## src/rtl/mips_pkg.sv

```systemverilog
// Shared constants and state type for the write-back end of the operand path.
// Imported by wb_dest_select and register_writeback.
package mips_pkg;

   localparam logic [5:0] OP_RTYPE = 6'b000000;

   localparam logic [4:0] REG_T0 = 5'd8;
   localparam logic [4:0] REG_T7 = 5'd15;
   localparam logic [4:0] REG_S0 = 5'd16;
   localparam logic [4:0] REG_S7 = 5'd23;

   typedef enum logic {
      WB_IDLE,
      WB_WAIT_MEM
   } wb_state_t;

endpackage

```

## src/rtl/wb_dest_select.sv

```systemverilog
// Destination decode: rd for R-type, rt otherwise; maps 8..23 onto file
// index 0..15 (t0..t7 then s0..s7).
module wb_dest_select
   import mips_pkg::*;
(
   input  logic [31:0] instruction,
   output logic [4:0]  dest,
   output logic [3:0]  file_idx,
   output logic        dest_ok
);

   logic unused_fields;

   assign unused_fields = ^{instruction[25:21], instruction[10:0]};

   always_comb begin
      dest = instruction[20:16];
      if (instruction[31:26] == OP_RTYPE) begin
         dest = instruction[15:11];
      end
      dest_ok  = (dest >= REG_T0) && (dest <= REG_S7);
      file_idx = 4'(dest - REG_T0);
   end

endmodule

```

## src/rtl/register_writeback.sv

```systemverilog
// Architectural s0..s7/t0..t7 file with ALU/load write-back and a load-wait FSM.
// Optional macro WB_BYPASS_EN forwards the value being written onto the outputs.
module register_writeback
   import mips_pkg::*;
#(
   parameter int                 DATA_W      = 32,
   parameter int                 MEM_TIMEOUT = 15,
   parameter logic [DATA_W-1:0]  RESET_VAL   = '0
) (
   input  logic              clk,
   input  logic              rst,
   input  logic              wb_valid,
   output logic              wb_ready,
   input  logic [31:0]       instruction,
   input  logic [DATA_W-1:0] alu_result,
   input  logic              RegW,
   input  logic              MemToReg,
   input  logic [DATA_W-1:0] mem_rdata,
   input  logic              mem_rdata_valid,
   output logic              wb_ignored,
   output logic              wb_timeout,
   output logic [DATA_W-1:0] s0,
   output logic [DATA_W-1:0] s1,
   output logic [DATA_W-1:0] s2,
   output logic [DATA_W-1:0] s3,
   output logic [DATA_W-1:0] s4,
   output logic [DATA_W-1:0] s5,
   output logic [DATA_W-1:0] s6,
   output logic [DATA_W-1:0] s7,
   output logic [DATA_W-1:0] t0,
   output logic [DATA_W-1:0] t1,
   output logic [DATA_W-1:0] t2,
   output logic [DATA_W-1:0] t3,
   output logic [DATA_W-1:0] t4,
   output logic [DATA_W-1:0] t5,
   output logic [DATA_W-1:0] t6,
   output logic [DATA_W-1:0] t7
);

   localparam int TW = (MEM_TIMEOUT > 1) ? $clog2(MEM_TIMEOUT) : 1;

   wb_state_t         state, state_nx;
   logic [TW-1:0]     timer, timer_nx;
   logic [3:0]        pend_idx, pend_nx;
   logic [DATA_W-1:0] regs [16];
   logic [DATA_W-1:0] view [16];

   logic [4:0]        dest_unused;
   logic [3:0]        dest_idx;
   logic              dest_ok;
   logic              xfer;
   logic              we;
   logic [3:0]        widx;
   logic [DATA_W-1:0] wdata;

   wb_dest_select u_dest (
      .instruction (instruction),
      .dest        (dest_unused),
      .file_idx    (dest_idx),
      .dest_ok     (dest_ok)
   );

   assign wb_ready = (state == WB_IDLE);
   assign xfer     = wb_valid && wb_ready;

   always_comb begin
      state_nx   = state;
      timer_nx   = timer;
      pend_nx    = pend_idx;
      we         = 1'b0;
      widx       = dest_idx;
      wdata      = alu_result;
      wb_ignored = 1'b0;
      wb_timeout = 1'b0;
      unique case (state)
         WB_IDLE: begin
            if (xfer && RegW) begin
               if (!dest_ok) begin
                  wb_ignored = 1'b1;
               end else if (MemToReg) begin
                  state_nx = WB_WAIT_MEM;
                  timer_nx = '0;
                  pend_nx  = dest_idx;
               end else begin
                  we = 1'b1;
               end
            end
         end
         WB_WAIT_MEM: begin
            widx  = pend_idx;
            wdata = mem_rdata;
            // data arriving on the last allowed cycle still wins
            if (mem_rdata_valid) begin
               we       = 1'b1;
               state_nx = WB_IDLE;
            end else if (timer == TW'(MEM_TIMEOUT - 1)) begin
               wb_timeout = 1'b1;
               state_nx   = WB_IDLE;
            end else begin
               timer_nx = timer + 1'b1;
            end
         end
         default: state_nx = WB_IDLE;
      endcase
      if (rst) begin
         we         = 1'b0;
         wb_ignored = 1'b0;
         wb_timeout = 1'b0;
      end
   end

   always_ff @(posedge clk) begin
      if (rst) begin
         state    <= WB_IDLE;
         timer    <= '0;
         pend_idx <= '0;
         for (int i = 0; i < 16; i++) begin
            regs[i] <= RESET_VAL;
         end
      end else begin
         state    <= state_nx;
         timer    <= timer_nx;
         pend_idx <= pend_nx;
         if (we) begin
            regs[widx] <= wdata;
         end
      end
   end

   for (genvar g = 0; g < 16; g++) begin : g_view
`ifdef WB_BYPASS_EN
      assign view[g] = (we && widx == 4'(g)) ? wdata : regs[g];
`else
      assign view[g] = regs[g];
`endif
   end

   assign t0 = view[0];
   assign t1 = view[1];
   assign t2 = view[2];
   assign t3 = view[3];
   assign t4 = view[4];
   assign t5 = view[5];
   assign t6 = view[6];
   assign t7 = view[7];
   assign s0 = view[8];
   assign s1 = view[9];
   assign s2 = view[10];
   assign s3 = view[11];
   assign s4 = view[12];
   assign s5 = view[13];
   assign s6 = view[14];
   assign s7 = view[15];

endmodule

```

## config.mk

```make
export PLATFORM = ihp-sg13g2
export DESIGN_NAME = register_writeback
export DESIGN_NICKNAME = d
export VERILOG_FILES = /design/src/rtl/mips_pkg.sv /design/src/rtl/wb_dest_select.sv /design/src/rtl/register_writeback.sv
export SDC_FILE = /design/constraint.sdc
export NUM_CORES = 1
export LEC_CHECK = 0
export BUFFER_PORTS_ARGS = -buffer_cell sg13g2_buf_1
export CELL_PAD_IN_SITES_DETAIL_PLACEMENT = 0
export CELL_PAD_IN_SITES_GLOBAL_PLACEMENT = 2
export CORE_ASPECT_RATIO = 1.2
export CORE_MARGIN = 20
export CORE_UTILIZATION = 42
export CTS_BUF_LIST = sg13g2_buf_16
export CTS_CLUSTER_DIAMETER = 150
export DETAILED_ROUTE_END_ITERATION = 6
export GPL_ROUTABILITY_DRIVEN = 0
export HOLD_SLACK_MARGIN = 0.06
export PLACE_DENSITY = 0.93
export SLEW_MARGIN = 20
export SYNTH_ARGS = -nofsm -noshare
export SYNTH_HDL_FRONTEND = slang
export SYNTH_SLANG_ARGS = --single-unit
```

## constraint.sdc

```tcl
create_clock -name clk -period 4.3 [get_ports clk]
set_clock_uncertainty 0.2 [all_clocks]
set_input_delay 0.86 -clock clk [delete_from_list [all_inputs] [get_ports clk]]
set_output_delay 0.86 -clock clk [all_outputs]
set_load 0.1 [all_outputs]
```

==> run metrics, run 1 <==
status finished, violations left; failing checks max-fanout violations; reg2reg end regs[11][25]$_SDFFCE_PN0P_; setup violators final 0; Avg Inst Size Synth approximately 24 um2; max-fanout violation count 1; final-report hold violation count 0; post-synth top area cell dfrbpq_1; 1st-iter DRT viols 739; routed vias/inst approximately 5.1; most frequent cells in the layout buf_1, mux2_1, dfrbpq_1, tiehi, nor2b_1; clock transition at the registers of the reported paths around 0.03 ns; Die X 339 um; layout cell share with drive strength beyond 1 0.0415; number of buffers created by CTS 83; placed instance count ~3,100; startpoint type of the worst setup path input pin; flop-to-flop setup slack 1.74 ns; final worst slack about 1.1 ns; Die Span Y 399 um; VDD IR max 8.06 mV; ANT nets after route 0; Worst Path Max Fanout 8; buffers added on ports 600; Min-Delay Path Class flip-flop to flip-flop; clk root buf buf_16; top post-synthesis cells by area dfrbpq_1, mux2_1, nor2b_1; Ant. Diodes 0; I/O pin cnt about 620; CTS resizes 0; sequential area share after synthesis 0.566; pre-CTS setup slack 0.647 ns; initial antenna violation count 1; flops & latches, synth between 500 and 600; most common cell after layout, fill and taps aside buf_1; P per Cell Area 213 mW/mm2; setup_tns 0 ns; vias in the first global route ~18,000; Initial Utilization 0.425; DRC 0; path type of the worst setup path input pin to flip-flop; nets ~3,200; Avg WL per Cell 34.5 um; Slew @ Worst Pin roughly 0.7 ns; hold buffer count at CTS 0; drt total wl 109,000 um; dpl hpwl about 88,000 um; crit path DAT approximately 3.2 ns; mapped cell area roughly 0.045 mm2; Cells after Synth between 1,500 and 2,000; Finished Layout Cells 3,153; first-pass GRT wire length ~160,000 um; GRT Residual Overflow 0; setup repair bufs after CTS 0; Final Slew Violations 0; Yosys top cell area share 0.566; CTS max path bufs 3; Fmax achieved 312 MHz; Core ar. approximately 0.11 mm2; RSZ-0062 raised after global routing no; worst reg2reg path depth 8; Hold Path End pend_idx[3]$_SDFFE_PP0P_; full die area roughly 0.14 mm2; hold depth 2; Tmin final between 3 and 4 ns; Leak between 3000 and 4000 nW; CTS tree built; maximum number of pins on one net before global-route repair 17; RR Startpoint state$_SDFF_PP0_; Synthesis Warnings 1; Top FF cell, synth dfrbpq_1; Tap Cells 0; hold_sp pend_idx[3]$_SDFFE_PP0P_; Req. time, crit path about 4.3 ns; synth unique cells 33; Total Routing Usage GR 0.104; num rows 94; Max-Cap Viols 0; Slew headroom 0.720; DR vias between 15,000 and 20,000; synth-to-layout area growth 23.5%; H-tree depth 4; drt pass-1 iters 4; # fillers between 5,000 and 6,000; CP Capture Type flip-flop; Worst-Skew Late Latency roughly 0.34 ns; CTS Sinks around 520; period utilization 0.745; Hold Slack around 0.11 ns
==> power breakdown <==
group / internal [W] / switching (W)
clock network: 0.00330 / 0.00155
logic: 0.0000824 / 0.000294
registers: 0.00660 / 0.00000809
==> metrics by stage <==
| step | utilization | area, um2 | power (W) |
|---|---|---|---|
| 2_1_floorplan | - | 48800 | 0.00693 |
| 3_3_place_gp | 0.482 | 51200 | 0.00702 |
| 3_5_place_dp | 0.482 | 51200 | 0.00703 |
| 4_1_cts | 0.524 | 55600 | 0.0119 |
| 5_1_grt | 0.524 | 55600 | 0.0121 |
| 6_report | 0.524 | 55600 | 0.0118 |
==> Yosys cell counts (5+ instances only) <==
cell / instances
nand2b_1: 5
nor3_2: 10
buf_8: 21
mux2_1: 550
buf_4: 6
a21oi_1: 8
nor2_2: 8
nand3_1: 6
buf_2: 31
buf_1: 99
buf_16: 49
or2_1: 5
nor2b_1: 516
nor2_1: 9
o21ai_1: 6
nor3_1: 7
dfrbpq_1: 521
nand2_1: 9
==> layout make-up <==
cell class | count | area, um2 | share of cell area
clock inverters | 1 | 5.44 | 0.0000978
multi-input cells | 1164 | 15700 | 0.282
inverters | 5 | 29.0 | 0.000522
tie cells | 521 | 3780 | 0.0680
repair buffers | 843 | 6150 | 0.111
flip-flops and latches | 521 | 25500 | 0.459
clock buffers | 98 | 4450 | 0.0799
==> registers in the layout, indices dropped and copies added, names as in the netlist <==
register,cells
timer,4
regs,512
pend_idx,4
state,1
==> cell families after synthesis <==
kind of cell / Yosys count / share of synthesized area
AO/OA/AOI/OAI: 15 / 0.00306
XOR/XNOR: 3 / 0.000966
buffers and inverters: 211 / 0.0851
flip-flops: 521 / 0.566
multiplexers: 550 / 0.221
other: 1 / 0.000161
AND/OR/NAND/NOR: 596 / 0.123
==> how the worst max path moves through the flow <==
stage	start	end	slack, ns	cells after the start
after floorplan	rst	wb_ignored	0.95	5
after global placement	instruction[30]	regs[15][7]$_SDFFCE_PN0P_	0.69	9
after global routing	instruction[30]	regs[15][5]$_SDFFCE_PN0P_	0.87	9
after CTS	instruction[30]	regs[15][5]$_SDFFCE_PN0P_	1.01	9
after detailed placement	instruction[30]	regs[15][6]$_SDFFCE_PN0P_	0.65	9
final	instruction[30]	regs[15][6]$_SDFFCE_PN0P_	1.10	9
==> per-layer routing <==
metal / track usage / vias to the layer above / wire length (um)
Metal5: 0 / - / 0
Metal4: 0.000719 / 0 / 984
Metal3: 0.189 / 118 / 55100
Metal2: 0.230 / 7413 / 52500
Metal1: - / 8677 / -
==> worst max-delay path: stages <==
cell	delay, ns
buf_1	0.06
nor4_2	0.30
buf_1	0.20
nand2_2	0.14
mux2_1	0.20
o21ai_1	0.29
nor3_2	0.65
buf_2	0.31
mux2_1	0.19
(Power assumes the default switching activity.)
==> inputs of run 2 (changes only) <==
--- a/config.mk
+++ b/config.mk
@@ -10,13 +10,13 @@
 export CELL_PAD_IN_SITES_GLOBAL_PLACEMENT = 2
 export CORE_ASPECT_RATIO = 1.2
 export CORE_MARGIN = 20
-export CORE_UTILIZATION = 42
+export CORE_UTILIZATION = 39
 export CTS_BUF_LIST = sg13g2_buf_16
 export CTS_CLUSTER_DIAMETER = 150
 export DETAILED_ROUTE_END_ITERATION = 6
 export GPL_ROUTABILITY_DRIVEN = 0
 export HOLD_SLACK_MARGIN = 0.06
-export PLACE_DENSITY = 0.93
+export PLACE_DENSITY = 0.87
 export SLEW_MARGIN = 20
 export SYNTH_ARGS = -nofsm -noshare
 export SYNTH_HDL_FRONTEND = slang
==> constraint.sdc (replaced) <==
create_clock -name clk -period 3.2 [get_ports clk]
set_clock_uncertainty 0.2 [all_clocks]
set_input_delay 0.64 -clock clk [delete_from_list [all_inputs] [get_ports clk]]
set_output_delay 0.64 -clock clk [all_outputs]
set_load 0.1 [all_outputs]
==> run metrics, run 2 (synthesis gave the netlist of run 1 again) <==
full die area 0.144 mm2 (+6.8%); hold depth 2 (unchanged); GRT Residual Overflow 0 (unchanged); worst reg2reg path depth 8 (unchanged); Leak 3940 nW (+13%); clk root buf buf_16; H-tree depth 4 (unchanged); Min-Delay Path Class flip-flop to flip-flop; ANT nets after route 0 (unchanged); Finished Layout Cells 3,169 (+0.51%); Top reg by flops regs; Final Slew Violations 0 (unchanged); final-report hold violation count 0 (unchanged); routed vias/inst 5.13 (-0.19%); Slew headroom 0.768 (+0.0474); Ant. Diodes 0 (unchanged); RSZ-0062 raised after global routing no; most common cell after layout, fill and taps aside buf_1; dpl hpwl 91,300 um (+3.6%); drt total wl 111,000 um (+2.5%); nets 3,257 (+0.49%); synth-to-layout area growth 24.4%; clock transition at the registers of the reported paths 0.02 ns (about the same); layout cell share with drive strength beyond 1 0.0552 (+0.0137); crit path DAT 2.68 ns (-0.54 ns); most frequent cells in the layout buf_1, mux2_1, dfrbpq_1, tiehi, nor2b_1; initial antenna violation count 0 (-1); setup violators final 0 (unchanged); DR vias 16,300 (+0.31%); Total Routing Usage GR 0.0991 (-0.00505); Req. time, crit path 3.21 ns (-1.11 ns); Die Span Y 412 um (+3.4%); status finished, violations left; hold buffer count at CTS 0 (unchanged); Avg WL per Cell 35.2 um (+2.0%); P per Cell Area 284 mW/mm2 (+34%); maximum number of pins on one net before global-route repair 17 (unchanged); 1st-iter DRT viols 573 (-22%); vias in the first global route 18,400 (+0.97%); buffers added on ports 600 (unchanged); Tap Cells 0 (unchanged); Fmax achieved around 370 MHz; failing checks max-fanout violations; path type of the worst setup path input pin to flip-flop; CTS Sinks 521 (unchanged); DRC 0 (unchanged); number of buffers created by CTS 83 (unchanged); Tmin final 2.67 ns; Initial Utilization 0.396 (-0.0284); period utilization 0.834; Worst-Skew Late Latency 0.33 ns (about the same); Max-Cap Viols 0 (unchanged); first-pass GRT wire length 158,000 um (+1.6%); Top Registers regs: 512 flops, pend_idx: 4 flops, timer: 4 flops; num rows 97 (+3.2%); CTS tree built; CP Capture Type flip-flop; VDD IR max 6.91 mV (-14%); Worst Path Max Fanout 8 (unchanged); startpoint type of the worst setup path input pin; Core ar. 0.114 mm2 (+7.2%); Slew @ Worst Pin 0.583 ns (-0.119 ns); Die X 350 um (+3.3%); drt pass-1 iters 4 (unchanged); max-fanout violation count 1 (unchanged); CTS resizes 0 (unchanged); placed instance count 3,070 (+0.52%); I/O pin cnt 617 (unchanged); setup_tns 0 ns (unchanged); setup repair bufs after CTS 0 (unchanged); CTS max path bufs 3 (unchanged); number of flip-flops in the largest register 512 (unchanged)
## run 2: final timing paths
path,slack [ns],to,from
setup / recovery,0.53,regs[9][14]$_SDFFCE_PN0P_,instruction[30]
hold / removal,0.11,pend_idx[3]$_SDFFE_PP0P_,pend_idx[3]$_SDFFE_PP0P_
setup reg to reg,0.91,regs[5][5]$_SDFFCE_PN0P_,state$_SDFF_PP0_
hold reg to reg,0.11,pend_idx[3]$_SDFFE_PP0P_,pend_idx[3]$_SDFFE_PP0P_
## run 2: where the power goes
part	total [W]	switching (W)	internal, W
sequential	0.00887	0.0000108	0.00886
clock	0.00653	0.00209	0.00444
combinational	0.000515	0.000401	0.000113
total	0.0159	0.00250	0.0134
## run 2: critical path, stage by stage
cell,delay (ns)
buf_1,0.06
nor4_2,0.23
buf_1,0.20
mux2_1,0.22
a21oi_1,0.08
o21ai_1,0.30
nor3_2,0.40
buf_1,0.32
mux2_1,0.22
## run 2: layer usage
layer   up-vias  routed length (um)  GRT usage
Metal1     8695                   -          -
Metal2     7449               52900      0.215
Metal3      111               57500      0.183
Metal4        4                 850   0.000492
Metal5        -                 113          0
## run 2: final cells by class
class | count | area, um2
multi-input combinational | 1164 | 15700
clock buffer | 98 | 4450
fill | 6351 | 57700
tie | 521 | 3780
sequential | 521 | 25500
timing repair buffer | 859 | 6550
inverter | 5 | 29.0
clock inverter | 1 | 5.44
## run 2: through the flow
step	hold WS [ns]	total power, W	utilization	area (um2)	setup WS, ns
after CTS	0.107	0.0160	0.493	56000	0.565
after floorplan	0.0709	0.00931	-	48800	0.288
final	0.105	0.0159	0.493	56000	0.530
after global routing	0.119	0.0163	0.493	56000	0.384
after global placement	0.0845	0.00945	0.454	51600	0.207
after detailed placement	0.0955	0.00946	0.454	51600	0.157
==> inputs of run 3 (changes only) <==
==> constraint.sdc (replaced) <==
create_clock -name clk -period 2.7 [get_ports clk]
set_clock_uncertainty 0.2 [all_clocks]
set_input_delay 0.54 -clock clk [delete_from_list [all_inputs] [get_ports clk]]
set_output_delay 0.54 -clock clk [all_outputs]
set_load 0.1 [all_outputs]
==> run metrics, run 3 (synthesis gave the netlist of run 1 again) <==
Metal2 wire length 53,400 um (+1.0%); setup repair bufs after CTS 0 (unchanged); dpl hpwl 91,200 um (-0.19%); vias in the first global route 18,500 (+0.52%); Total Routing Usage GR 0.0998 (+0.000772); initial antenna violation count 0 (unchanged); hold_sp pend_idx[3]$_SDFFE_PP0P_; reg2reg end regs[9][16]$_SDFFCE_PN0P_; drt total wl 112,000 um (+0.91%); Fmax achieved roughly 420 MHz; number of flip-flops in the largest register 512 (unchanged); RSZ-0062 raised after global routing no; Top reg by flops regs; ANT nets after route 0 (unchanged); Tot Pwr 0.0189 W (+19%); Hold Path End pend_idx[3]$_SDFFE_PP0P_; final worst slack 0.311 ns (-0.220 ns); path type of the worst setup path input pin to output port; most common cell after layout, fill and taps aside buf_1; Die X 350 um (unchanged); Min-Delay Path Class flip-flop to flip-flop; most frequent cells in the layout buf_1, mux2_1, dfrbpq_1, tiehi, nor2b_1; Tap Cells 0 (unchanged); 1st-iter DRT viols 688 (+20%); clk root buf buf_16; Final Slew Violations 0 (unchanged); GRT Residual Overflow 0 (unchanged); Worst-Skew Late Latency 0.37 ns (+0.04 ns); status finished, violations left; Avg WL per Cell 35.3 um (+0.46%); CTS tree built; num rows 97 (unchanged); Tmin final 2.39 ns; Leak 3940 nW (-0.14%); full die area 0.144 mm2 (unchanged); max-fanout violation count 1 (unchanged); Slew headroom 0.797 (+0.0292); Max-Cap Viols 0 (unchanged); Slew @ Worst Pin 0.510 ns (-0.0731 ns); clock transition at the registers of the reported paths 0.03 ns (about the same); Top Registers regs: 512 flops, pend_idx: 4 flops, timer: 4 flops; Multi-input gate area 0.0157 mm2 (unchanged); CP Capture Type output port; DR vias 16,400 (+0.69%); P per Cell Area 335 mW/mm2 (+18%); drt pass-1 iters 6 (+2); CTS Sinks 521 (unchanged); nets 3,271 (+0.43%); Core ar. 0.114 mm2 (unchanged); Die Span Y 412 um (unchanged); CTS resizes 0 (unchanged); buffers added on ports 600 (unchanged); period utilization 0.885; VDD IR max 5.80 mV (-16%); Worst Path Max Fanout 8 (unchanged); WL Metal4 1260 um (+49%); flop-to-flop setup slack 0.48 ns (-0.43 ns); I/O pin cnt 617 (unchanged); layout cell share with drive strength beyond 1 0.0628 (+0.00761); Req. time, crit path 1.96 ns (-1.25 ns); Metal3 routed WL 57,700 um (+0.31%); DRC 0 (unchanged); worst reg2reg path depth 10 (+2); maximum number of pins on one net before global-route repair 17 (unchanged); Ant. Diodes 0 (unchanged); routed vias/inst 5.14 (+0.25%); RR Startpoint state$_SDFF_PP0_; crit path DAT 1.65 ns (-1.03 ns); failing checks max-fanout violations; placed instance count 3,083 (+0.42%); setup violators final 0 (unchanged); number of buffers created by CTS 83 (unchanged); FF/Latch Area 0.0255 mm2 (unchanged); H-tree depth 4 (unchanged); top sig layer Metal4; first-pass GRT wire length 160,000 um (+0.83%); final-report hold violation count 0 (unchanged); CTS max path bufs 3 (unchanged); Hold Slack 0.0964 ns (-0.00885 ns); synth-to-layout area growth 25.1%; startpoint type of the worst setup path input pin; # fillers 6,307 (-0.69%); pre-CTS setup slack 0.129 ns (-0.0275 ns); hold depth 2 (unchanged); Finished Layout Cells 3,183 (+0.44%); Initial Utilization 0.396 (unchanged)
## run 3: power by group
group          switching [W]  internal [W]
Combinational       0.000480      0.000139
Sequential         0.0000129        0.0105
Clock                0.00249       0.00526
## run 3: stage by stage
stage / setup TNS, ns / utilization / cell area, um2
6_report: 0 / 0.496 / 56400
5_1_grt: 0 / 0.496 / 56400
4_1_cts: 0 / 0.496 / 56300
3_5_place_dp: 0 / 0.456 / 51900
3_3_place_gp: 0 / 0.456 / 51900
2_1_floorplan: -0.0250 / - / 48800
## run 3: worst max path at each step
| stage | end | start | slack (ns) |
|---|---|---|---|
| 3_5_place_dp | regs[11][6]$_SDFFCE_PN0P_ | instruction[30] | 0.13 |
| 6_report | wb_ignored | rst | 0.31 |
| 4_1_cts | wb_timeout | state$_SDFF_PP0_ | 0.35 |
| 3_3_place_gp | regs[1][19]$_SDFFCE_PN0P_ | instruction[30] | 0.14 |
| 5_1_grt | wb_timeout | state$_SDFF_PP0_ | 0.02 |
| 2_1_floorplan | wb_ignored | rst | -0.01 |
## run 3: metal layers
metal   GRT usage  vias up
Metal5          0        -
Metal4    0.00122        0
Metal3      0.184      150
Metal2      0.216     7500
Metal1          -     8721
## run 3: what timing repair did
action                     CTS  global route
hold buffers                 0             1
setup endpoints to repair    0             0
hold endpoints to repair     0             3
## run 3: final cells by class
cell class | count | area share
flip-flops and latches | 521 | 0.453
multi-input cells | 1164 | 0.278
repair buffers | 873 | 0.122
clock buffers | 98 | 0.0789
tie cells | 521 | 0.0671
inverters | 5 | 0.000515
clock inverters | 1 | 0.0000966
## run 3: worst max-delay path, stage by stage
cell and delay [ns]:
dlygate4sd3_1 0.37, buf_1 0.16, buf_2 0.20, nor3_1 0.21
buf_8 0.17
